--- config.mk ---
export PLATFORM = asap7
export DESIGN_NAME = pwr_activity_counter_flat
export DESIGN_NICKNAME = d
export VERILOG_FILES = /design/src/rtl/pwr_activity_counter_pkg.sv /design/src/rtl/pwr_activity_counter_if.sv /design/src/rtl/pwr_activity_counter_chan_cnt.sv /design/src/rtl/pwr_activity_counter.sv /design/src/flat_wrapper.sv
export SDC_FILE = /design/constraint.sdc
export NUM_CORES = 1
export LEC_CHECK = 0
export BUFFER_PORTS_ARGS = -buffer_cell BUFx2_ASAP7_75t_R
export CAP_MARGIN = 20
export CELL_PAD_IN_SITES_DETAIL_PLACEMENT = 0
export CELL_PAD_IN_SITES_GLOBAL_PLACEMENT = 2
export CORE_ASPECT_RATIO = 1.5
export CORE_MARGIN = 1.2
export CORE_UTILIZATION = 46
export CORNER = BC
export DETAILED_ROUTE_END_ITERATION = 7
export PLACE_DENSITY = 0.95
export SKIP_CTS_REPAIR_TIMING = 1
export SYNTH_ARGS = -nofsm -noshare
export SYNTH_HDL_FRONTEND = slang
export SYNTH_HIERARCHICAL = 1
export SYNTH_MINIMUM_KEEP_SIZE = 0
export SYNTH_SLANG_ARGS = --single-unit
--- constraint.sdc ---
# times in ps, capacitances in fF
create_clock -name clk -period 1110 [get_ports clk]
set_input_delay 111 -clock clk [delete_from_list [all_inputs] [get_ports clk]]
set_output_delay 111 -clock clk [all_outputs]
set_load 5 [all_outputs]
--- src/rtl/pwr_activity_counter_pkg.sv ---
// Shared types and arithmetic helpers for the activity-counter power probe.
// Counter widths up to MAX_W bits and channel counts up to MAX_NCH are supported.
package pwr_pkg;

    localparam int MAX_W   = 32;
    localparam int MAX_NCH = 64;

    typedef enum logic {
        RD_IDLE = 1'b0,
        RD_CAPT = 1'b1
    } rd_state_t;

    // Unsigned add that clamps at 2^w-1; operands are zero-extended to MAX_W.
    function automatic logic [MAX_W-1:0] sat_add(
        input logic [MAX_W-1:0] a,
        input logic [MAX_W-1:0] b,
        input int unsigned      w
    );
        logic [MAX_W:0] sum;
        logic [MAX_W:0] lim;
        sum = {1'b0, a} + {1'b0, b};
        lim = ({{MAX_W{1'b0}}, 1'b1} << w) - {{MAX_W{1'b0}}, 1'b1};
        return (sum > lim) ? lim[MAX_W-1:0] : sum[MAX_W-1:0];
    endfunction

    function automatic logic [MAX_W-1:0] popcount(input logic [MAX_NCH-1:0] v);
        logic [MAX_W-1:0] n;
        n = '0;
        for (int i = 0; i < MAX_NCH; i++) begin
            n = n + {{(MAX_W-1){1'b0}}, v[i]};
        end
        return n;
    endfunction

endpackage

--- src/rtl/pwr_activity_counter_if.sv ---
// Activity/control inputs and read-port outputs of the power activity counter.
// master drives activity and read requests; slave is the counter.
interface pwr_activity_if #(
    parameter int NCH   = 8,
    parameter int TOT_W = 20
);
    localparam int SEL_W = $clog2(NCH) + 1;

    logic [NCH-1:0]   act_in;
    logic             cnt_en;
    logic             clr;
    logic             rd_req;
    logic [SEL_W-1:0] rd_sel;
    logic [TOT_W-1:0] rd_data;
    logic             rd_valid;
    logic [NCH-1:0]   sat;
    logic             busy;

    modport master (
        output act_in, cnt_en, clr, rd_req, rd_sel,
        input  rd_data, rd_valid, sat, busy
    );

    modport slave (
        input  act_in, cnt_en, clr, rd_req, rd_sel,
        output rd_data, rd_valid, sat, busy
    );

endinterface

--- src/rtl/pwr_activity_counter_chan_cnt.sv ---
// One monitored channel: edge detector, saturating transition counter, sticky sat flag.
// The raw edge strobe is exported so the top can accumulate the all-channel total.
module pwr_chan_cnt
    import pwr_pkg::*;
#(
    parameter int CNT_W     = 16,
    parameter int EDGE_MODE = 0
) (
    input  logic             clk,
    input  logic             reset_L,
    input  logic             i_act,
    input  logic             i_cnt_en,
    input  logic             i_clr,
    output logic             o_ev,
    output logic [CNT_W-1:0] o_cnt,
    output logic             o_sat
);

    localparam logic [CNT_W-1:0] CNT_MAX = '1;

    logic             r_act_q;
    logic [CNT_W-1:0] r_cnt;
    logic             r_sat;
    logic             w_ev;
    logic [MAX_W-1:0] w_sum;
    logic [MAX_W-1:0] w_unused_sum;

    always_comb begin
        w_ev  = (EDGE_MODE == 0) ? (i_act & ~r_act_q) : (i_act ^ r_act_q);
        w_sum = sat_add(MAX_W'(r_cnt), MAX_W'(w_ev), CNT_W);
    end

    assign w_unused_sum = w_sum;

    // act_q tracks the input unconditionally so enabling mid-stream sees no stale edge.
    always_ff @(posedge clk or negedge reset_L) begin
        if (!reset_L) begin
            r_act_q <= 1'b0;
            r_cnt   <= '0;
            r_sat   <= 1'b0;
        end else begin
            r_act_q <= i_act;
            if (i_clr) begin
                r_cnt <= '0;
                r_sat <= 1'b0;
            end else if (i_cnt_en) begin
                r_cnt <= w_sum[CNT_W-1:0];
                if (w_sum[CNT_W-1:0] == CNT_MAX) begin
                    r_sat <= 1'b1;
                end
            end
        end
    end

    assign o_ev  = w_ev;
    assign o_cnt = r_cnt;
    assign o_sat = r_sat;

endmodule

--- src/rtl/pwr_activity_counter.sv ---
// Power-estimation probe: per-channel transition counters, saturating total, registered read port.
//  state   | meaning
//  RD_IDLE | no read in flight; rd_req captures the selected value
//  RD_CAPT | captured value moves to rd_data, rd_valid pulses next cycle
module pwr_activity_counter
    import pwr_pkg::*;
#(
    parameter int NCH       = 8,
    parameter int CNT_W     = 16,
    parameter int TOT_W     = 20,
    parameter int EDGE_MODE = 0
) (
    input  logic           clk,
    input  logic           reset_L,
    pwr_activity_if.slave  bus
);

    localparam int SEL_W = $clog2(NCH) + 1;

    logic [NCH-1:0]     w_ev;
    logic [NCH-1:0]     w_sat;
    logic [CNT_W-1:0]   w_cnt [NCH];

    for (genvar g = 0; g < NCH; g++) begin : g_chan
        pwr_chan_cnt #(
            .CNT_W     (CNT_W),
            .EDGE_MODE (EDGE_MODE)
        ) u_chan (
            .clk      (clk),
            .reset_L  (reset_L),
            .i_act    (bus.act_in[g]),
            .i_cnt_en (bus.cnt_en),
            .i_clr    (bus.clr),
            .o_ev     (w_ev[g]),
            .o_cnt    (w_cnt[g]),
            .o_sat    (w_sat[g])
        );
    end

    logic [TOT_W-1:0]   r_tot;
    logic [MAX_NCH-1:0] w_ev_ext;
    logic [MAX_W-1:0]   w_tot_sum;
    logic [MAX_W-1:0]   w_unused_tot;

    always_comb begin
        w_ev_ext          = '0;
        w_ev_ext[NCH-1:0] = w_ev;
        w_tot_sum         = sat_add(MAX_W'(r_tot), popcount(w_ev_ext), TOT_W);
    end

    assign w_unused_tot = w_tot_sum;

    always_ff @(posedge clk or negedge reset_L) begin
        if (!reset_L) begin
            r_tot <= '0;
        end else if (bus.clr) begin
            r_tot <= '0;
        end else if (bus.cnt_en) begin
            r_tot <= w_tot_sum[TOT_W-1:0];
        end
    end

    // Out-of-range selects fall through to zero.
    logic [TOT_W-1:0] w_sel_val;

    always_comb begin
        w_sel_val = '0;
        for (int i = 0; i < NCH; i++) begin
            if (bus.rd_sel == SEL_W'(i)) begin
                w_sel_val = TOT_W'(w_cnt[i]);
            end
        end
        if (bus.rd_sel == SEL_W'(NCH)) begin
            w_sel_val = r_tot;
        end
    end

    rd_state_t        r_state;
    rd_state_t        w_state_nxt;
    logic             w_capt_en;
    logic [TOT_W-1:0] r_cap;
    logic [TOT_W-1:0] r_rd_data;
    logic             r_rd_valid;

    always_ff @(posedge clk or negedge reset_L) begin
        if (!reset_L) begin
            r_state <= RD_IDLE;
        end else begin
            r_state <= w_state_nxt;
        end
    end

    always_comb begin
        w_state_nxt = r_state;
        w_capt_en   = 1'b0;
        case (r_state)
            RD_IDLE: begin
                if (bus.rd_req) begin
                    w_state_nxt = RD_CAPT;
                    w_capt_en   = 1'b1;
                end
            end
            RD_CAPT: w_state_nxt = RD_IDLE;
            default: w_state_nxt = RD_IDLE;
        endcase
    end

    // Snapshot is taken before the request cycle's events land, so later clr cannot disturb it.
    always_ff @(posedge clk or negedge reset_L) begin
        if (!reset_L) begin
            r_cap      <= '0;
            r_rd_data  <= '0;
            r_rd_valid <= 1'b0;
        end else begin
            if (w_capt_en) begin
                r_cap <= w_sel_val;
            end
            if (r_state == RD_CAPT) begin
                r_rd_data <= r_cap;
            end
            r_rd_valid <= (r_state == RD_CAPT);
        end
    end

    assign bus.rd_data  = r_rd_data;
    assign bus.rd_valid = r_rd_valid;
    assign bus.sat      = w_sat;
    assign bus.busy     = (r_state == RD_CAPT);

endmodule

--- src/flat_wrapper.sv ---
// flat-port wrapper written by rule: the top's interface ports become plain ports
module pwr_activity_counter_flat import pwr_pkg::*;
#(
    parameter int NCH       = 8,
    parameter int CNT_W     = 16,
    parameter int TOT_W     = 20,
    parameter int EDGE_MODE = 0
)
  (clk, reset_L, bus_act_in, bus_cnt_en, bus_clr, bus_rd_req, bus_rd_sel, bus_rd_data, bus_rd_valid, bus_sat, bus_busy);
  pwr_activity_if #(.NCH(NCH), .TOT_W(TOT_W)) bus_i ();
  input  logic clk;
  input  logic reset_L;
  input wire logic [$bits(bus_i.act_in)-1:0] bus_act_in;
  input wire logic [$bits(bus_i.cnt_en)-1:0] bus_cnt_en;
  input wire logic [$bits(bus_i.clr)-1:0] bus_clr;
  input wire logic [$bits(bus_i.rd_req)-1:0] bus_rd_req;
  input wire logic [$bits(bus_i.rd_sel)-1:0] bus_rd_sel;
  output wire logic [$bits(bus_i.rd_data)-1:0] bus_rd_data;
  output wire logic [$bits(bus_i.rd_valid)-1:0] bus_rd_valid;
  output wire logic [$bits(bus_i.sat)-1:0] bus_sat;
  output wire logic [$bits(bus_i.busy)-1:0] bus_busy;
  assign bus_i.act_in = bus_act_in;
  assign bus_i.cnt_en = bus_cnt_en;
  assign bus_i.clr = bus_clr;
  assign bus_i.rd_req = bus_rd_req;
  assign bus_i.rd_sel = bus_rd_sel;
  assign bus_rd_data = bus_i.rd_data;
  assign bus_rd_valid = bus_i.rd_valid;
  assign bus_sat = bus_i.sat;
  assign bus_busy = bus_i.busy;
  pwr_activity_counter #(.NCH(NCH), .CNT_W(CNT_W), .TOT_W(TOT_W), .EDGE_MODE(EDGE_MODE)) u_core (.clk(clk), .reset_L(reset_L), .bus(bus_i));
endmodule
--- asap7_excerpts/config.mk ---
# Excerpt of asap7/config.mk
# The design's config.mk overrides what is set with ?=.
export DONT_USE_CELLS          = *x1p*_ASAP7* *xp*_ASAP7*
export DONT_USE_CELLS          += SDF* ICG*
export IO_PLACER_H             ?= M4
export IO_PLACER_V             ?= M5
export PLACE_DENSITY ?= 0.60
export MIN_ROUTING_LAYER       ?= M2
export MIN_CLK_ROUTING_LAYER   ?= M4
export MAX_ROUTING_LAYER       ?= M7
--- asap7_excerpts/tech.lef ---
# Excerpt of asap7/lef/asap7_tech_1x_201209.lef
LAYER M1
  TYPE ROUTING ;
  DIRECTION VERTICAL ;
  PITCH 0.036 ;
  WIDTH 0.018 ;
END M1
LAYER M2
  TYPE ROUTING ;
  DIRECTION HORIZONTAL ;
  WIDTH 0.018 ;
  PITCH 0.045 0.036 ;
END M2
LAYER M3
  TYPE ROUTING ;
  DIRECTION VERTICAL ;
  PITCH 0.036 ;
  WIDTH 0.018 ;
END M3
LAYER M4
  TYPE ROUTING ;
  DIRECTION HORIZONTAL ;
  PITCH 0.048 ;
  WIDTH 0.024 ;
END M4
LAYER M5
  TYPE ROUTING ;
  DIRECTION VERTICAL ;
  PITCH 0.048 ;
  WIDTH 0.024 ;
END M5
LAYER M6
  TYPE ROUTING ;
  DIRECTION HORIZONTAL ;
  PITCH 0.064 ;
  WIDTH 0.032 ;
END M6
LAYER M7
  TYPE ROUTING ;
  DIRECTION VERTICAL ;
  PITCH 0.064 ;
  WIDTH 0.032 ;
  TYPE ROUTING ;
  DIRECTION VERTICAL ;
END M7
# Excerpt of asap7/lef/asap7sc7p5t_28_R_1x_220121a.lef
SITE asap7sc7p5t
  CLASS CORE ;
  SIZE 0.054 BY 0.270 ;
END asap7sc7p5t
--- asap7_excerpts/setRC.tcl ---
# Excerpt of asap7/setRC.tcl
# Resistance in kohm and capacitance in fF, per um of wire. Final timing uses extracted values instead.
set_layer_rc -layer M2 -resistance 4.62311E-02 -capacitance 1.84542E-01
set_layer_rc -layer M3 -resistance 3.63251E-02 -capacitance 1.53955E-01
set_layer_rc -layer M4 -resistance 2.03083E-02 -capacitance 1.89434E-01
set_layer_rc -layer M5 -resistance 1.93005E-02 -capacitance 1.71593E-01
set_layer_rc -layer M6 -resistance 1.18619E-02 -capacitance 1.76146E-01
set_layer_rc -layer M7 -resistance 1.25311E-02 -capacitance 1.47030E-01
set_wire_rc -signal -resistance 3.23151E-02 -capacitance 1.73323E-01
set_wire_rc -clock -resistance 5.13971E-02 -capacitance 1.44549E-01
--- asap7_excerpts/cells.lib ---
/* An excerpt, not the whole library; the values are those that the flow read. Cells: for some kinds
   of gate, the type with the most total area after synthesis of run 1. Some cells of the worst
   setup path after layout of run 1 are included. Delay tables are given for some arcs of that path,
   cut to the rows and columns near its slews and loads. Of an arc's conditions, only those that set
   its delay on the path are kept. All files have the units and conditions of the first. Other
   cells, attributes and tables are omitted. */
/* asap7/lib/NLDM/asap7sc7p5t_AO_RVT_FF_nldm_211120.lib.gz */
library (asap7sc7p5t_AO_RVT_FF_nldm_211120) {
  delay_model : table_lookup;
  capacitive_load_unit (1,ff);
  leakage_power_unit : "1pW";
  time_unit : "1ps";
  voltage_unit : "1V";
  nom_temperature : 0;
  nom_voltage : 0.77;
  operating_conditions (PVT_0P77V_0C) {
    process : 1;
    temperature : 0;
    voltage : 0.77;
  }
  cell (AO221x1_ASAP7_75t_R) {
    area : 0.1458;
    leakage_power () {
      value : 77.6341;
    }
    pin (Y) {
      direction : output;
      function : "(A1 * A2) + (B1 * B2) + (C)";
    }
    pin (A1) {
      direction : input;
      capacitance : 0.524398;
    }
    pin (A2) {
      direction : input;
      capacitance : 0.490212;
    }
    pin (B1) {
      direction : input;
      capacitance : 0.570435;
    }
    pin (B2) {
      direction : input;
      capacitance : 0.537586;
    }
    pin (C) {
      direction : input;
      capacitance : 0.534412;
    }
  }
}
/* asap7/lib/NLDM/asap7sc7p5t_INVBUF_RVT_FF_nldm_220122.lib.gz */
library (asap7sc7p5t_INVBUF_RVT_FF_nldm_211120) {
  lu_table_template (delay_template_7x7_x1) {
    variable_1 : input_net_transition;
    variable_2 : total_output_net_capacitance;
  }
  cell (BUFx2_ASAP7_75t_R) {
    area : 0.0729;
    pin (Y) {
      direction : output;
      function : "A";
      timing () {
        related_pin : "A";
        timing_sense : positive_unate;
        timing_type : combinational;
        cell_rise (delay_template_7x7_x1) {
          index_1 ("5, 10, 20");
          index_2 ("2.88, 5.76, 11.52");
          values ( \
            "15.1458, 19.2469, 27.0069", \
            "16.6819, 20.7855, 28.5441", \
            "19.4002, 23.4934, 31.2509" \
          );
        }
      }
    }
    pin (A) {
      direction : input;
      capacitance : 0.577042;
    }
  }
  cell (INVx1_ASAP7_75t_R) {
    area : 0.04374;
    leakage_power () {
      value : 32.6162;
    }
    pin (Y) {
      direction : output;
      function : "!A";
      timing () {
        related_pin : "A";
        timing_sense : negative_unate;
        timing_type : combinational;
        cell_rise (delay_template_7x7_x1) {
          index_1 ("20, 40");
          index_2 ("0.72, 1.44, 2.88, 5.76");
          values ( \
            "8.68634, 11.5546, 16.0743, 23.6779", \
            "11.5826, 15.3862, 21.4407, 30.6086" \
          );
        }
      }
    }
    pin (A) {
      direction : input;
      capacitance : 0.683716;
    }
  }
}
/* asap7/lib/NLDM/asap7sc7p5t_OA_RVT_FF_nldm_211120.lib.gz */
library (asap7sc7p5t_OA_RVT_FF_nldm_211120) {
  lu_table_template (delay_template_7x7_x1) {
    variable_1 : input_net_transition;
    variable_2 : total_output_net_capacitance;
  }
  cell (OA211x2_ASAP7_75t_R) {
    area : 0.11664;
    pin (Y) {
      direction : output;
      function : "(A1 * B * C) + (A2 * B * C)";
      timing () {
        related_pin : "A2";
        timing_sense : positive_unate;
        timing_type : combinational;
        cell_fall (delay_template_7x7_x1) {
          index_1 ("5, 10, 20, 40");
          index_2 ("1.44, 2.88, 5.76, 11.52");
          values ( \
            "22.2619, 25.0591, 29.6048, 37.3094", \
            "23.5575, 26.3436, 30.8953, 38.6125", \
            "26.6167, 29.4031, 33.9049, 41.622", \
            "32.2548, 35.0184, 39.5436, 47.3294" \
          );
        }
      }
    }
    pin (A1) {
      direction : input;
      capacitance : 0.541166;
    }
    pin (A2) {
      direction : input;
      capacitance : 0.570419;
    }
    pin (B) {
      direction : input;
      capacitance : 0.437017;
    }
    pin (C) {
      direction : input;
      capacitance : 0.447261;
    }
  }
  cell (OA21x2_ASAP7_75t_R) {
    area : 0.10206;
    leakage_power () {
      value : 118.393;
    }
    pin (Y) {
      direction : output;
      function : "(A1 * B) + (A2 * B)";
    }
    pin (A1) {
      direction : input;
      capacitance : 0.618357;
    }
    pin (A2) {
      direction : input;
      capacitance : 0.64849;
    }
    pin (B) {
      direction : input;
      capacitance : 0.636321;
    }
  }
}
/* asap7/lib/NLDM/asap7sc7p5t_SIMPLE_RVT_FF_nldm_211120.lib.gz */
library (asap7sc7p5t_SIMPLE_RVT_FF_nldm_250407) {
  lu_table_template (delay_template_7x7) {
    variable_1 : input_net_transition;
    variable_2 : total_output_net_capacitance;
  }
  cell (AND3x1_ASAP7_75t_R) {
    area : 0.08748;
    pin (Y) {
      direction : output;
      function : "(A * B * C)";
      timing () {
        related_pin : "B";
        timing_sense : positive_unate;
        timing_type : combinational;
        cell_rise (delay_template_7x7) {
          index_1 ("5, 10");
          index_2 ("0.72, 1.44");
          values ( \
            "16.7725, 19.377", \
            "17.7186, 20.3156" \
          );
        }
      }
    }
    pin (A) {
      direction : input;
      capacitance : 0.653322;
    }
    pin (B) {
      direction : input;
      capacitance : 0.612447;
    }
    pin (C) {
      direction : input;
      capacitance : 0.645417;
    }
  }
  cell (FAx1_ASAP7_75t_R) {
    area : 0.20412;
    pin (CON) {
      direction : output;
      function : "(!A * !B) + (!A * !CI) + (!B * !CI)";
      timing () {
        related_pin : "CI";
        timing_sense : negative_unate;
        timing_type : combinational;
        when : "(A * !B)";
        cell_fall (delay_template_7x7) {
          index_1 ("5, 10, 20, 40, 80");
          index_2 ("1.44, 2.88, 5.76, 11.52");
          values ( \
            "14.0294, 19.9788, 31.7355, 55.1373", \
            "15.5025, 21.48, 33.2613, 56.6808", \
            "18.5059, 24.4997, 36.3204, 59.7828", \
            "23.4233, 30.4684, 42.4802, 65.9482", \
            "29.6151, 38.8998, 53.9053, 78.3794" \
          );
        }
      }
    }
    pin (SN) {
      direction : output;
      function : "(A * B * !CI) + (A * !B * CI) + (!A * B * CI) + (!A * !B * !CI)";
    }
    pin (A) {
      direction : input;
      capacitance : 2.04328;
    }
    pin (B) {
      direction : input;
      capacitance : 2.24198;
    }
    pin (CI) {
      direction : input;
      capacitance : 1.65129;
    }
  }
  cell (NAND2x1_ASAP7_75t_R) {
    area : 0.08748;
    pin (Y) {
      direction : output;
      function : "(!A) + (!B)";
      timing () {
        related_pin : "B";
        timing_sense : negative_unate;
        timing_type : combinational;
        cell_rise (delay_template_7x7) {
          index_1 ("20, 40");
          index_2 ("5.76, 11.52");
          values ( \
            "25.0184, 40.2995", \
            "31.8865, 47.2529" \
          );
        }
      }
    }
    pin (A) {
      direction : input;
      capacitance : 1.07898;
    }
    pin (B) {
      direction : input;
      capacitance : 1.08055;
    }
  }
  cell (OR3x1_ASAP7_75t_R) {
    area : 0.08748;
    cell_leakage_power : 72.8067;
    leakage_power () {
      value : 72.8067;
    }
    pin (Y) {
      direction : output;
      function : "(A) + (B) + (C)";
    }
    pin (A) {
      direction : input;
      capacitance : 0.653695;
    }
    pin (B) {
      direction : input;
      capacitance : 0.613187;
    }
    pin (C) {
      direction : input;
      capacitance : 0.646268;
    }
  }
  cell (OR5x1_ASAP7_75t_R) {
    area : 0.11664;
    pin (Y) {
      direction : output;
      function : "(A) + (B) + (C) + (D) + (E)";
      timing () {
        related_pin : "E";
        timing_sense : positive_unate;
        timing_type : combinational;
        cell_rise (delay_template_7x7) {
          index_1 ("20, 40, 80");
          index_2 ("0.72, 1.44");
          values ( \
            "19.248, 21.5725", \
            "23.8881, 26.2391", \
            "29.9778, 32.4129" \
          );
        }
      }
    }
    pin (A) {
      direction : input;
      capacitance : 0.56734;
    }
    pin (B) {
      direction : input;
      capacitance : 0.522478;
    }
    pin (C) {
      direction : input;
      capacitance : 0.520474;
    }
    pin (D) {
      direction : input;
      capacitance : 0.52088;
    }
    pin (E) {
      direction : input;
      capacitance : 0.561649;
    }
  }
}
/* asap7/lib/NLDM/asap7sc7p5t_SEQ_RVT_FF_nldm_220123.lib */
library (asap7sc7p5t_SEQ_RVT_FF_nldm_220123) {
  cell (DFFASRHQNx1_ASAP7_75t_R) {
    area : 0.37908;
    leakage_power () {
      value : 190.671;
    }
    pin (QN) {
      direction : output;
      function : "IQN";
    }
    pin (CLK) {
      direction : input;
      capacitance : 0.503152;
    }
    pin (D) {
      direction : input;
      capacitance : 0.623429;
    }
    pin (RESETN) {
      direction : input;
      capacitance : 0.802909;
    }
    pin (SETN) {
      direction : input;
      capacitance : 1.16446;
    }
    ff (IQN,IQNN) {
      clear : "!SETN";
      clocked_on : "CLK";
      next_state : "!D";
      preset : "!RESETN";
    }
  }
}
# --- Yosys cells after proc, flatten, opt, wreduce, memory -nomap -nowiden ---
# Cells that the tools add are included.
word_totals:
  register_bits: 206
  input_bits: 17
  out_inout_bits: 30
  elab_cells: 168
op_classes:
  add_sub_neg: 16
  order_cmp: 9
  eq_ne: 16
  muxes: 63
  bitwise_logic: 17
  reduce_logical: 18
op_table:
  columns: ["operator", "n"]
  rows:
  - ["$mux 16", 32]
  - ["$add 32x1->32", 6]
  - ["$add 16x1->17", 8]
  - ["$gt 17x16->1 const B", 8]
  - ["$eq 16x16->1 const B", 8]
  - ["$mux 20", 4]
  - ["$add 20x32->33", 1]
  - ["$gt 33x20->1 const B", 1]
  - ["$mux 1", 26]
  - ["$reduce_bool 2->1", 9]
  - ["$eq 4x3->1 const B", 4]
  - ["$reduce_and 2->1", 8]
  - ["$not 1->1", 9]
  - ["$and 1x1->1", 8]
  - ["$eq 4x2->1 const B", 2]
  - ["$eq 4x1->1 const B", 1]
  - ["$eq 4x4->1 const B", 1]
  - ["$logic_not 4->1", 1]
  - ["$add 1x1->2", 1]
  - ["$pmux 1 s2", 1]

# --- Logic depth before layout (Yosys ltp) ---
# Gate-level depths: netlist of run 1.
logic_depth:
  word_depth: 14
  ltp_mapped: 15
  depth_no_buf: 15

# --- Hierarchy ---
# The synthesis of run 1 kept the hierarchy.
modules_own_cells:
  columns: ["mod", "instances", "cells_each", "area_per_inst_um2", "seq_area_each_um2"]
  rows:
  - ["pwr_chan_cnt (u_core.g_chan[0].u_chan ...)", 7, 127, 16.228, 6.823]
  - ["pwr_activity_counter", 1, 428, 59.399, 23.503]
  - ["pwr_chan_cnt (u_core.g_chan[7].u_chan)", 1, 139, 18.152, 6.823]

# --- Least setup slack after synthesis of run 1 ---
# Ideal clock, no wire load.
synth_path:
  path_type: "input to register"
  startpoint: "in bus_act_in[1]"
  endpoint: "reg u_core.r_tot[16]"
  setup_ps: 14.9
  arrival_time_ps: 493.3
  required_time_ps: 1095.1
  slack_ps: 601.9
  stages: 15
  path_buffers: 0
  path_cell_list: "NAND2x1 INVx1 INVx1 FAx1 FAx1 INVx1 FAx1 INVx1 FAx1 FAx1 AO22x1 OA211x2 NAND2x1 OR5x1 AND3x1"
synth_between:
  elab_chain_len: 13
synth_lines:
  columns: ["element", "line_no", "text"]
  rows:
  - ["start: declaration", "flat_wrapper.sv:13", "input wire logic [$bits(bus_i.act_in)-1:0] bus_act_in;"]
  - ["$and 1x1->1 (*)", "pwr_activity_counter_chan_cnt.sv:29", "w_ev = (EDGE_MODE == 0) ? (i_act & ~r_act_q) : (i_act ^ r_act_q);"]
  - ["named net u_core.w_ev[1]", "pwr_activity_counter.sv:20", "logic [NCH-1:0] w_ev;"]
  - ["$add 1x1->2 (*)", "pwr_activity_counter_pkg.sv:30", "n = n + {{(MAX_W-1){1'b0}}, v[i]};"]
  - ["$add 32x1->32 (*) (6 in a row)", "pwr_activity_counter_pkg.sv:30", null]
  - ["$add 20x32->33 (*)", "pwr_activity_counter_pkg.sv:21", "sum = {1'b0, a} + {1'b0, b};"]
  - ["$gt 33x20->1", "pwr_activity_counter_pkg.sv:23", "return (sum > lim) ? lim[MAX_W-1:0] : sum[MAX_W-1:0];"]
  - ["$mux 20 (*)", "pwr_activity_counter_pkg.sv:23", null]
  - ["$mux 20 (*)", "pwr_activity_counter.sv:58", "end else if (bus.cnt_en) begin"]
  - ["$mux 20 (*)", "pwr_activity_counter.sv:56", "end else if (bus.clr) begin"]
  - ["end signal: assignment", "pwr_activity_counter.sv:59", "r_tot <= w_tot_sum[TOT_W-1:0];"]
  - ["end: declaration", "pwr_activity_counter.sv:40", "logic [TOT_W-1:0] r_tot;"]
# The timed path passes the listed nets; every way through them passes the cells marked *. The select of a mux whose other input is x is not followed.
# A chain may end at the register's enable or synchronous reset.

# --- Final worst setup path of run 1 ---
# Ends and elaborated chain as after synthesis.

# --- Cells and area after synthesis of run 1, for the excerpt's cell types ---
synth_cells_by_type:
  columns: ["lib_cell", "n", "total_area_um2"]
  rows:
  - ["DFFASRHQNx1", 206, 78.090]
  - ["INVx1", 318, 13.909]
  - ["AO221x1", 89, 12.976]
  - ["OR3x1", 122, 10.673]
  - ["OA21x2", 65, 6.634]
  - ["NAND2x1", 59, 5.161]
  - ["AND3x1", 50, 4.374]
  - ["OA211x2", 35, 4.082]
  - ["BUFx2", 53, 3.864]
  - ["OR5x1", 18, 2.100]
  - ["FAx1", 5, 1.021]
  - ["types not in the excerpt (32)", 436, 48.260]
  - ["all cells", 1456, 191.144]

# --- Slew, load and delay along the final worst setup path of run 1 ---
# Loads are pin plus wire capacitance. Wire resistance can move a delay away from a plain table lookup.
layout_path_start:
  path_type: "input to register"
  port_arrival_ps: 111.0
layout_path_arcs:
  columns: ["lib_cell", "arc", "edges", "wire_delay_in_ps", "input_slew_ps", "fanout", "load_cap_fF", "arc_delay_ps"]
  rows:
  - ["BUFx2", "A -> Y", "rise -> rise", 0.0, 0.1, 3, 3.76, 14.5]
  - ["NAND2x1", "B -> Y", "rise -> fall", 0.9, 15.1, 5, 3.84, 14.3]
  - ["INVx1", "A -> Y", "fall -> rise", 0.3, 21.9, 3, 2.26, 14.5]
  - ["INVx1", "A -> Y", "rise -> fall", 0.1, 18.8, 1, 2.38, 12.5]
  - ["FAx1", "B -> CON", "fall -> rise", 0.2, 16.3, 5, 4.50, 37.7]
  - ["FAx1", "CON -> SN", "rise -> fall", 0.0, 66.4, 1, 2.10, 24.4]
  - ["FAx1", "CI -> CON", "fall -> rise", 0.3, 45.7, 4, 3.09, 38.4]
  - ["FAx1", "CON -> SN", "rise -> fall", 0.0, 54.9, 1, 0.79, 15.5]
  - ["INVx1", "A -> Y", "fall -> rise", 0.1, 26.9, 1, 1.68, 13.7]
  - ["FAx1", "CI -> CON", "rise -> fall", 0.1, 16.9, 4, 4.85, 31.6]
  - ["FAx1", "CON -> SN", "fall -> rise", 0.0, 55.7, 1, 0.74, 18.8]
  - ["INVx1", "A -> Y", "rise -> fall", 0.1, 27.5, 1, 1.76, 12.2]
  - ["FAx1", "CI -> CON", "fall -> rise", 0.1, 15.4, 3, 3.10, 29.2]
  - ["FAx1", "CI -> CON", "rise -> fall", 0.2, 51.8, 3, 2.22, 29.4]
  - ["AO22x1", "B1 -> Y", "fall -> fall", 0.1, 38.4, 2, 1.35, 29.4]
  - ["OA211x2", "A2 -> Y", "fall -> fall", 0.0, 11.9, 5, 4.86, 29.7]
  - ["NAND2x1", "B -> Y", "fall -> rise", 0.8, 20.9, 7, 7.07, 28.4]
  - ["OR5x1", "E -> Y", "rise -> rise", 0.7, 48.7, 1, 0.71, 25.2]
  - ["AND3x1", "B -> Y", "rise -> rise", 0.1, 9.4, 1, 0.66, 17.4]
layout_path_end:
  arrival_time_ps: 551.7
  required_time_ps: 1157.5
  slack_ps: 605.8

==> results of run 1 <==
-- cell families (layout without fill, tap and decap cells) --
group / count (synthesis) / after routing / share of synthesized area (%)
AOI/OAI and AO/OA: 337 / 337 / 22.3
xor gates and xnor gates: 30 / 30 / 2.63
adders and majority gates: 6 / 6 / 0.603
buffers and inverters: 386 / 390 / 10.0
DFF: 206 / 206 / 40.9
other: 9 / 206 / 0.206
and+or+nand+nor: 482 / 482 / 23.4
-- through the flow --
step	setup WS (ps)	instance area [sq um]	utilization [%]	hold WS, ps
4_1_cts	611	209	51.2	38.8
6_report	606	209	51.2	38.3
5_1_grt	591	209	51.2	39.7
3_5_place_dp	547	204	50.0	38.7
2_1_floorplan	602	200	-	37.2
3_3_place_gp	552	204	50.0	38.2
-- critical path: cells and delay by family --
family	cells	cell delay (ps)
compound gates	2	59
simple gates	4	85
buf+inv	5	67
fa+ha+maj	5	225
-- worst max-delay path by stage --
stage                        startpoint                            to  slack, ps  depth (start not counted)
final                     bus_act_in[1]  u_core/r_tot[16]$_DFFE_PN0P_        606                         16
after global routing      bus_act_in[1]  u_core/r_tot[16]$_DFFE_PN0P_        591                         16
after CTS                 bus_act_in[1]  u_core/r_tot[16]$_DFFE_PN0P_        611                         16
after detailed placement  bus_act_in[1]  u_core/r_tot[16]$_DFFE_PN0P_        547                         16
after global placement    bus_act_in[1]  u_core/r_tot[16]$_DFFE_PN0P_        552                         16
after floorplan           bus_act_in[1]  u_core/r_tot[16]$_DFFE_PN0P_        602                         15
-- sequential cells by signal, summed over array words and instances, names as in the netlist --
signal / flops
u_core/g_chan.u_chan/o_cnt: 128
u_core/bus.rd_data: 20
u_core/g_chan.u_chan/o_sat: 8
u_core/r_cap: 20
u_core/bus.busy: 1
u_core/r_tot: 20
u_core/g_chan.u_chan/r_act_q: 8
u_core/bus.rd_valid: 1
-- Yosys cell counts, types with 18 or more instances --
| cell type | count | area share [%] |
|---|---|---|
| INVx1 | 318 | 7.3 |
| DFFASRHQNx1 | 206 | 41 |
| OR3x1 | 122 | 5.6 |
| AO221x1 | 89 | 6.8 |
| OR4x1 | 78 | 4.2 |
| OA21x2 | 65 | 3.5 |
| NAND2x1 | 59 | 2.7 |
| AND2x2 | 53 | 2.4 |
| BUFx2 | 53 | 2.0 |
| AND3x1 | 50 | 2.3 |
| AO21x1 | 44 | 2.0 |
| OA211x2 | 35 | 2.1 |
| NOR2x1 | 34 | 1.6 |
| OR2x2 | 34 | 1.6 |
| OAI21x1 | 27 | 1.6 |
| AO222x2 | 20 | 1.8 |
| OR5x1 | 18 | 1.1 |
-- layout make-up --
cell class	count	area [sq um]	share of cell area, %
tie	206	9.01	4.32
clock buffer	15	4.14	1.99
inverter	320	14.0	6.73
timing repair buffer	50	3.79	1.82
sequential	206	78.1	37.4
multi-input combinational	855	93.5	44.8
clock inverter	5	0.642	0.308
tap	182	5.31	2.55
-- layer usage --
metal	up-vias	routed length [um]	track usage, %	part of all wire (%)
M4	73	413	1.86	9.0
M3	870	2460	22.8	54
M5	0	133	2.30	2.9
M7	-	0	0	0
M1	5246	-	-	-
M6	0	0	0	0
M2	8361	1590	23.1	35
-- power by group through the flow --
stage | combinational, W | clock [W] | sequential, W
3_3_place_gp | 0.0000961 | 0 | 0.000203
4_1_cts | 0.0000966 | 0.000213 | 0.000199
5_1_grt | 0.000102 | 0.000220 | 0.000199
2_1_floorplan | 0.0000779 | 0 | 0.000201
6_report | 0.0000968 | 0.000212 | 0.000199
3_5_place_dp | 0.0000965 | 0 | 0.000203
==> results by group, run 1 <==
Setup path
  – Max Fanout on Critical Path: 7
  – Reg-to-Reg End: u_core/r_tot[16]$_DFFE_PN0P_
  – CP Capture Type: flop
  – Critical Path RT: 1157 ps
  – CP Cell Sequence: BUFx2 > NAND2x1 > INVx1 > INVx1 > FAx1 > FAx1 > INVx1 > FAx1 > INVx1 > FAx1 > FAx1 > AO22x1 > OA211x2 > NAND2x1 > OR5x1 > AND3x1
  – Worst r2r src: u_core/g_chan[0].u_chan/r_act_q$_DFF_PN0_
  – Worst R2R Path Depth: 15
  – Reg2Reg Setup Slack: 624 ps
  – Worst Setup Start Kind: input pin
  – CP Class: in -> reg
  – CP max-delay cell: FAx1
  – Crit path largest cell delay: 62 ps
  – CP most frequent cell: FAx1
  – Arrival time worst endpoint: 552 ps

Die
  – Starting Density: 46.9%
  – Core area: 407 sq um
  – Num ports: 47
  – Row count: 91
  – Die X: 19.0 um
  – Die ar.: 521 sq um
  – Die H: 27.4 um

Yosys
  – Ys async rst share: 100%
  – Yosys cell types: 43
  – Syn Std Cell Area: 191 sq um
  – Main synth FF type: DFFASRHQNx1
  – Register area share after synthesis: 40.9%
  – Syn avg cell area: 0.131 sq um
  – Post-Synthesis Cells: 1,456
  – Synth warn: 41
  – FF+latch count, synth: 206

Min path
  – Hold path start: u_core/r_cap[18]$_DFFE_PN0P_
  – Worst min path class: reg -> reg
  – Worst Hold End: u_core/r_cap[18]$_DFFE_PN0P_
  – Hold Path Depth: 1

Route
  – Detailed Routing Iterations Pass 1: 4
  – Vias per cell: 7.91
  – DRC violations left: 0
  – DR WL/cell: 2.50 um
  – Initial DRC Count: 445
  – Via count: 14,600
  – Routed Antenna Nets: 0
  – Drt total wl: 4590 um

Place
  – Half-perimeter wire length after placement: 3350 um
  – Gpl congestion: 0.591
  – Placed cell count: 1,819
  – Port bufs: 46

Power and ir drop
  – Peak VDD IR: 0.00242 V
  – P_sw: 0.000175 W
  – Leakage: 98.3 nW
  – P per Cell Area: 2430 nW/um^2
  – Power, Total: 0.000507 W
  – Combinational share of power: 19.1%
  – Internal: 0.000332 W
  – Sw Share: 34.5%
  – Clock power share: 41.8%
  – Sequential share of power: 39.2%

STA
  – Endpoints failing setup: 0
  – Worst slew pin tran: 322 ps
  – Final Max Tran Viols: 15
  – Period minus WS final: 504 ps
  – Period utilisation layout: 45.4%
  – Unrepaired setup endpoints after global routing: false
  – Slew HR: -0.530%
  – Final hold violations: 0
  – Fmax: 1980 MHz
  – Setup TNS: 0 ps
  – Worst Skew: 5.94 ps

Finish
  – Commonest non-fill, non-tap cell in the layout: INVx1
  – Fin nets: 1,673
  – Most frequent cells in the layout: INVx1, DFFASRHQNx1, TIEHIx1
  – Fillers: 2,236
  – Share of layout cells above drive strength 1: 19.6%
  – Area Growth Syn to Fin: 9.09%
  – Non-Filler Instances: 1,839
  – Ant. Diodes: 0

Outcome
  – Failing checks: max-slew violations
  – Status: finished, violations left

Global routing
  – Vias in the first global route: 12,600
  – Largest net degree at the start of global routing: 123
  – Global Route Usage Sum: 10.3%
  – Overflow after GRT: 0
  – First-pass GRT wire length: 7000 um

Clock network
  – Root Buffer: BUFx8
  – Clk slew on worst S/H paths: 16 ps
  – Clock Latency Late Sink: 64 ps
  – TritonCTS clock tree: built
  – H-tree Lvls: 1
  – Clock Path Buffers: 3
  – CTS Buf Count: 12
  – Clk sinks: 206

Job
  – Maximum capacitance violations: 0
No activity file was read; power rests on OpenSTA's default activity.
==> run 2: changes to the inputs <==
- CORE_UTILIZATION: 46 -> 43
- PLACE_DENSITY: 0.95 -> 0.93
- clock period: 1110 -> 470 ps (I/O delays scaled with it)
==> run 2 against run 1 <==
  * The run now ends clean
  * Setup slack worse by 590 ps
  * Worst hold slack worse by 38 ps
  * First-iteration DRC count up 5.6%
  * Critical path depth is 1 lower
  * Sequential cell count unchanged
  * Routed wire length increased by 1.7%
  * Combinational power is 150% higher
  * Sequential power increased by 130%
  * Via count rose by 0.76%
  * Critical endpoint is now u_core/r_tot[7]$_DFFE_PN0P_
  * Largest cell class unchanged
==> results by group, run 2 (same netlist as run 1, synthesis figures left out) <==
Finish
  – Area Growth Syn to Fin: 10.7%
  – Share of layout cells above drive strength 1: 21.1% (+1.5 points)
  – Fin nets: 1,704 (+1.9%)
  – Most frequent cells in the layout: INVx1, DFFASRHQNx1, TIEHIx1
  – Ant. Diodes: 0 (unchanged)
  – Number of flip-flops under the largest register name: 128 (unchanged)
  – Non-Filler Instances: 1,878 (+2.1%)
  – Commonest non-fill, non-tap cell in the layout: INVx1

Setup path
  – Worst Setup Start Kind: flop
  – CP Capture Type: flop
  – CP Class: reg -> reg
  – Arrival time worst endpoint: 507 ps (-45 ps)
  – Worst Path Buf+Inv: 4 (-1)
  – Reg2Reg Setup Slack: 20 ps (-604 ps)
  – CP max-delay cell: FAx1
  – Worst R2R Path Depth: 15 (unchanged)
  – Critical Path RT: 527 ps (-631 ps)
  – CP most frequent cell: FAx1
  – Max Fanout on Critical Path: 7 (unchanged)
  – CP top delay family: adder cells
  – CP Cell Sequence: NAND2x1 > INVx1 > INVx1 > FAx1 > FAx1 > INVx1 > FAx1 > INVx1 > FAx1 > FAx1 > AO22x1 > OA21x2 > AO21x2 > OR3x1 > OA211x2
  – Worst r2r src: u_core/g_chan[0].u_chan/r_act_q$_DFF_PN0_
  – Reg-to-Reg End: u_core/r_tot[7]$_DFFE_PN0P_
  – Crit path largest cell delay: 51 ps (-11 ps)

Route
  – Initial DRC Count: 470 (+5.6%)
  – M2 Routed Length: 1600 um (+0.69%)
  – DRC violations left: 0 (unchanged)
  – M3 WL: 2460 um (about the same)
  – Routed Antenna Nets: 0 (unchanged)
  – Routed M4 length: 420 um (+1.7%)
  – Drt total wl: 4670 um (+1.7%)
  – Vias per cell: 7.81 (-1.3%)
  – Detailed Routing Iterations Pass 1: 4 (unchanged)
  – Top sig layer: M7
  – DR WL/cell: 2.49 um (-0.46%)
  – Via count: 14,700 (+0.76%)

Clock network
  – H-tree Lvls: 1 (unchanged)
  – Clock Latency Late Sink: 64 ps (about the same)
  – Root Buffer: BUFx8
  – Clk sinks: 206 (unchanged)
  – TritonCTS clock tree: built
  – Clock Path Buffers: 3 (unchanged)
  – CTS Buf Count: 13 (+1)
  – Clk slew on worst S/H paths: 16 ps (about the same)

STA
  – Final hold violations: 0 (unchanged)
  – Worst slew pin tran: 160 ps (-161 ps)
  – Period utilisation layout: 95.8%
  – Slew HR: 49.9% (+50 points)
  – Final Max Tran Viols: 0 (-15)
  – Period minus WS final: 450 ps
  – Worst Skew: 8.38 ps (+2.44 ps)
  – Endpoints failing setup: 0 (unchanged)
  – Setup TNS: 0 ps (unchanged)
  – Fmax: 2220 MHz
  – Unrepaired setup endpoints after global routing: false

Place
  – Gpl congestion: 0.637 (+7.7%)
  – Half-perimeter wire length after placement: 3430 um (+2.5%)
  – Placed cell count: 1,837 (+0.99%)
  – Port bufs: 46 (unchanged)

Die
  – Starting Density: 43.4% (-3.5 points)
  – Die X: 19.6 um (+3.0%)
  – Num ports: 47 (unchanged)
  – Row count: 95 (+4.4%)
  – Die H: 28.2 um (+3.1%)
  – Core area: 440 sq um (+8.1%)
  – Die ar.: 554 sq um (+6.2%)

Outcome
  – Status: completed

Power and ir drop
  – P per Cell Area: 5770 nW/um^2 (+140%)
  – Leakage: 101 nW (+2.5%)
  – Peak VDD IR: 0.00301 V (+25%)

Global routing
  – Vias in the first global route: 13,000 (+2.7%)
  – Overflow after GRT: 0 (unchanged)
  – First-pass GRT wire length: 7120 um (+1.7%)
  – Global Route Usage Sum: 9.90% (-0.42 points)
  – Largest net degree at the start of global routing: 75 (-39%)

Job
  – Maximum capacitance violations: 0 (unchanged)

Min path
  – Worst min path class: in -> async
==> run 2: cell count changes in the layout (fill, tap and decap cells not counted), moves of 2 or more <==
cell / before / now
BUFx6f: 1 / 5
BUFx3: 3 / 14
INVx5: 0 / 2
BUFx8: 4 / 6
BUFx2: 45 / 60
==> run 2: layout make-up <==
class / count / area [sq um]
sequential: 206 / 78.1
inverter: 320 / 14.0
tie: 206 / 9.01
multi-input combinational: 855 / 93.6
tap: 190 / 5.54
clock buffer: 16 / 4.26
fill: 2363 / 229
timing repair buffer: 80 / 6.43
clock inverter: 5 / 0.583
==> run 2: worst max-delay path by stage <==
| stage | start | slack [ps] | end | depth (start not counted) |
|---|---|---|---|---|
| after floorplan | bus_act_in[1] | 26 | u_core/r_tot[16]$_DFFE_PN0P_ | 15 |
| after global placement | bus_act_in[1] | -10 | u_core/r_tot[16]$_DFFE_PN0P_ | 16 |
| after detailed placement | bus_act_in[1] | -13 | u_core/r_tot[16]$_DFFE_PN0P_ | 16 |
| after CTS | u_core/g_chan[1].u_chan/r_act_q$_DFF_PN0_ | -0.5 | u_core/r_tot[16]$_DFFE_PN0P_ | 15 |
| after global routing | u_core/g_chan[0].u_chan/r_act_q$_DFF_PN0_ | 1 | u_core/r_tot[7]$_DFFE_PN0P_ | 15 |
| final | u_core/g_chan[0].u_chan/r_act_q$_DFF_PN0_ | 20 | u_core/r_tot[7]$_DFFE_PN0P_ | 15 |
==> run 2: power breakdown <==
| part | switching, W | internal (W) | leakage [nW] | total, W |
|---|---|---|---|---|
| combinational | 0.000148 | 0.0000929 | 74.6 | 0.000241 |
| sequential | 0.0000226 | 0.000444 | 21.5 | 0.000466 |
| clock | 0.000252 | 0.000261 | 4.66 | 0.000513 |
==> run 2: layer usage <==
layer	up-vias	global-route usage [%]
M1	5308	-
M2	8349	21.6
M3	907	22.1
M4	92	1.51
M5	2	2.84
M6	2	0
M7	-	0
==> run 2: through the flow <==
stage                     cell area [sq um]  hold WS (ps)  total power (W)  util, %  setup slack [ps]
final                                   212         0.364          0.00122     48.0              19.6
after global routing                    212          1.06          0.00126     48.0              1.17
after CTS                               210         -18.0          0.00122     47.7            -0.545
after detailed placement                205          38.8         0.000711     46.6             -13.4
after global placement                  205          38.4         0.000709     46.6             -10.5
after floorplan                         200          30.1         0.000658        -              25.9
==> run 3: changes to the inputs <==
- TNS_END_PERCENT: not set -> 30
- clock period: 470 -> 460 ps (I/O delays scaled with it)
==> run 3 against run 2 <==
  * Cell area grew 0.52%
  * Register-to-register slack lost 11 ps
  * Maximum frequency decreased by 0.31%
  * Critical path depth did not move
  * Clock-buffer cell count up 3
  * Global-route usage decreased by 0.053 points
  * Sequential cell count unchanged
  * Critical path type unchanged
==> results by group, run 3 (same netlist as run 1, synthesis figures left out) <==
Route
  – Initial DRC Count: 527 (+12%)
  – Detailed Routing Iterations Pass 1: 4 (unchanged)
  – Drt total wl: 4660 um (-0.28%)
  – Routed Antenna Nets: 0 (unchanged)
  – Vias per cell: 7.86 (+0.69%)
  – DRC violations left: 0 (unchanged)
  – Via count: 14,800 (+0.96%)
  – DR WL/cell: 2.47 um (-0.54%)

STA
  – Endpoints failing setup: 0 (unchanged)
  – Final Max Tran Viols: 0 (unchanged)
  – Fmax: 2210 MHz (-0.31%)
  – Final hold slack: 4.43 ps (+4.07 ps)
  – Period utilisation layout: 98.2% (+2.4 points)
  – Setup TNS: 0 ps (unchanged)
  – Worst slew pin tran: 240 ps (+80.1 ps)
  – Unrepaired setup endpoints after global routing: true
  – Final hold violations: 0 (unchanged)
  – Worst Skew: 6.92 ps (-1.46 ps)
  – Slew HR: 24.9% (-25 points)
  – Setup ws final: 8.24 ps (-11.4 ps)
  – Period minus WS final: 452 ps (+1.39 ps)

Setup path
  – CP Class: reg -> reg
  – CP max-delay cell: FAx1
  – Arrival time worst endpoint: 511 ps (+3 ps)
  – CP Cell Sequence: NAND2x1 > INVx2 > INVx2 > FAx1 > FAx1 > INVx1 > FAx1 > INVx1 > FAx1 > FAx1 > AO22x1 > OA21x2 > AO21x2 > OR3x1 > OA211x2
  – CP most frequent cell: FAx1
  – Critical Path RT: 519 ps (-8 ps)
  – Reg2Reg Setup Slack: 8 ps (-11 ps)
  – Crit path largest cell delay: 51 ps (about the same)
  – CP Capture Type: flop
  – Max Fanout on Critical Path: 7 (unchanged)
  – Worst Setup Start Kind: flop

Power and ir drop
  – Leakage: 102 nW (+0.95%)
  – Sw Share: 33.6% (-1.0 points)
  – P per Cell Area: 6120 nW/um^2 (+6.1%)
  – Clock power share: 44.2% (+2.1 points)
  – Peak VDD IR: 0.00290 V (-3.7%)
  – Combinational share of power: 19.1% (-0.6 points)
  – Power, Total: 0.00130 W (+6.6%)
  – Internal: 0.000864 W (+8.3%)
  – P_sw: 0.000437 W (+3.4%)
  – Sequential share of power: 36.6% (-1.6 points)

Die
  – Num ports: 47 (unchanged)
  – Core area: 440 sq um (unchanged)
  – Die X: 19.6 um (unchanged)
  – Starting Density: 43.4% (unchanged)
  – Row count: 95 (unchanged)
  – Die ar.: 554 sq um (unchanged)
  – Die H: 28.2 um (unchanged)

Finish
  – Number of flip-flops under the largest register name: 128 (unchanged)
  – Fin nets: 1,708 (+0.23%)
  – Fillers: 2,367 (+0.17%)
  – Multi-input gate area: 93.6 sq um (unchanged)
  – Most frequent cells in the layout: INVx1, DFFASRHQNx1, TIEHIx1
  – Area Growth Syn to Fin: 11.2%
  – Commonest non-fill, non-tap cell in the layout: INVx1
  – Non-Filler Instances: 1,883 (+0.27%)
  – Share of layout cells above drive strength 1: 21.6% (+0.47 points)
  – Reg area: 78.1 sq um (unchanged)
  – Ant. Diodes: 0 (unchanged)

Job
  – Maximum capacitance violations: 0 (unchanged)

Outcome
  – Status: completed

Clock network
  – H-tree Lvls: 1 (unchanged)
  – Clk sinks: 206 (unchanged)
  – CTS Buf Count: 13 (unchanged)
  – Clk slew on worst S/H paths: 17 ps (about the same)
  – TritonCTS clock tree: built
  – Clock Latency Late Sink: 65 ps (about the same)
  – Root Buffer: BUFx8
  – Clock Path Buffers: 3 (unchanged)

Place
  – Pre-CTS setup slack: -27.2 ps (-13.7 ps)
  – Half-perimeter wire length after placement: 3410 um (-0.66%)
  – Placed cell count: 1,838 (+0.054%)
  – Port bufs: 46 (unchanged)
  – Gpl congestion: 0.636 (-0.14%)

Global routing
  – M3 Use GR: 22.6% (+0.55 points)
  – First-pass GRT wire length: 7080 um (-0.55%)
  – Largest net degree at the start of global routing: 75 (unchanged)
  – Global Route Usage Sum: 9.85% (-0.053 points)
  – Vias in the first global route: 12,800 (-0.99%)
  – GRT M2 Usage: 21.7% (+0.13 points)
  – Gr busiest metal: M3
  – Global Route M4 Usage: 1.32% (-0.19 points)
  – Overflow after GRT: 0 (unchanged)

Min path
  – Worst min path class: in -> reg
-- run 3: changes by cell type in the layout (fill, tap and decap cells not counted), sizes merged --
cell     before  now
INV         325  322
BUF          96  103
CKINVDC       0    1
-- run 3: worst paths after layout --
| check | from | endpoint | depth (start not counted) |
|---|---|---|---|
| max in group asynchronous | reset_L | u_core/r_tot[12]$_DFFE_PN0P_ | 3 |
| min in group asynchronous | reset_L | u_core/bus.rd_data[9]$_DFFE_PN0P_ | 2 |
| max reg2reg | u_core/g_chan[1].u_chan/r_act_q$_DFF_PN0_ | u_core/r_tot[7]$_DFFE_PN0P_ | 15 |
| min | bus_act_in[4] | u_core/g_chan[4].u_chan/r_act_q$_DFF_PN0_ | 3 |
| max | u_core/g_chan[1].u_chan/r_act_q$_DFF_PN0_ | u_core/r_tot[7]$_DFFE_PN0P_ | 15 |
| min reg2reg | u_core/r_cap[16]$_DFFE_PN0P_ | u_core/r_cap[16]$_DFFE_PN0P_ | 1 |
-- run 3: layer usage --
| metal | wire [um] | vias up | share of wire (%) |
|---|---|---|---|
| M7 | 0 | - | 0 |
| M3 | 2540 | 988 | 55 |
| M1 | - | 5315 | - |
| M4 | 399 | 74 | 8.6 |
| M2 | 1600 | 8424 | 34 |
| M6 | 0 | 0 | 0 |
| M5 | 111 | 0 | 2.4 |
-- run 3: critical path: cells and delay by family (launching register included) --
| family | cells | cell delay [ps] |
|---|---|---|
| AOI/OAI and AO/OA | 4 | 102 |
| and+or+nand+nor | 2 | 44 |
| DFF | 1 | 46 |
| buffers and inverters | 4 | 48 |
| adders and majority gates | 5 | 202 |
-- run 3: power groups by stage --
stage | registers [W] | clock network (W) | logic (W)
5_1_grt | 0.000478 | 0.000600 | 0.000261
3_3_place_gp | 0.000487 | 0 | 0.000238
3_5_place_dp | 0.000487 | 0 | 0.000239
6_report | 0.000477 | 0.000576 | 0.000249
4_1_cts | 0.000477 | 0.000580 | 0.000240
2_1_floorplan | 0.000484 | 0 | 0.000188
-- run 3: stage by stage --
step / utilization [%] / instance area [sq um]
after floorplan: - / 200
after global placement: 46.6 / 205
after detailed placement: 46.6 / 205
after CTS: 47.8 / 211
after global routing: 48.3 / 213
final: 48.3 / 213
-- run 3: area by class of cell --
class	instances	area share, %
timing repair buffer	84	3.13
tie	206	4.24
sequential	206	36.7
clock inverter	3	0.302
clock buffer	19	2.36
tap	190	2.61
multi-input combinational	855	44.0
inverter	320	6.62
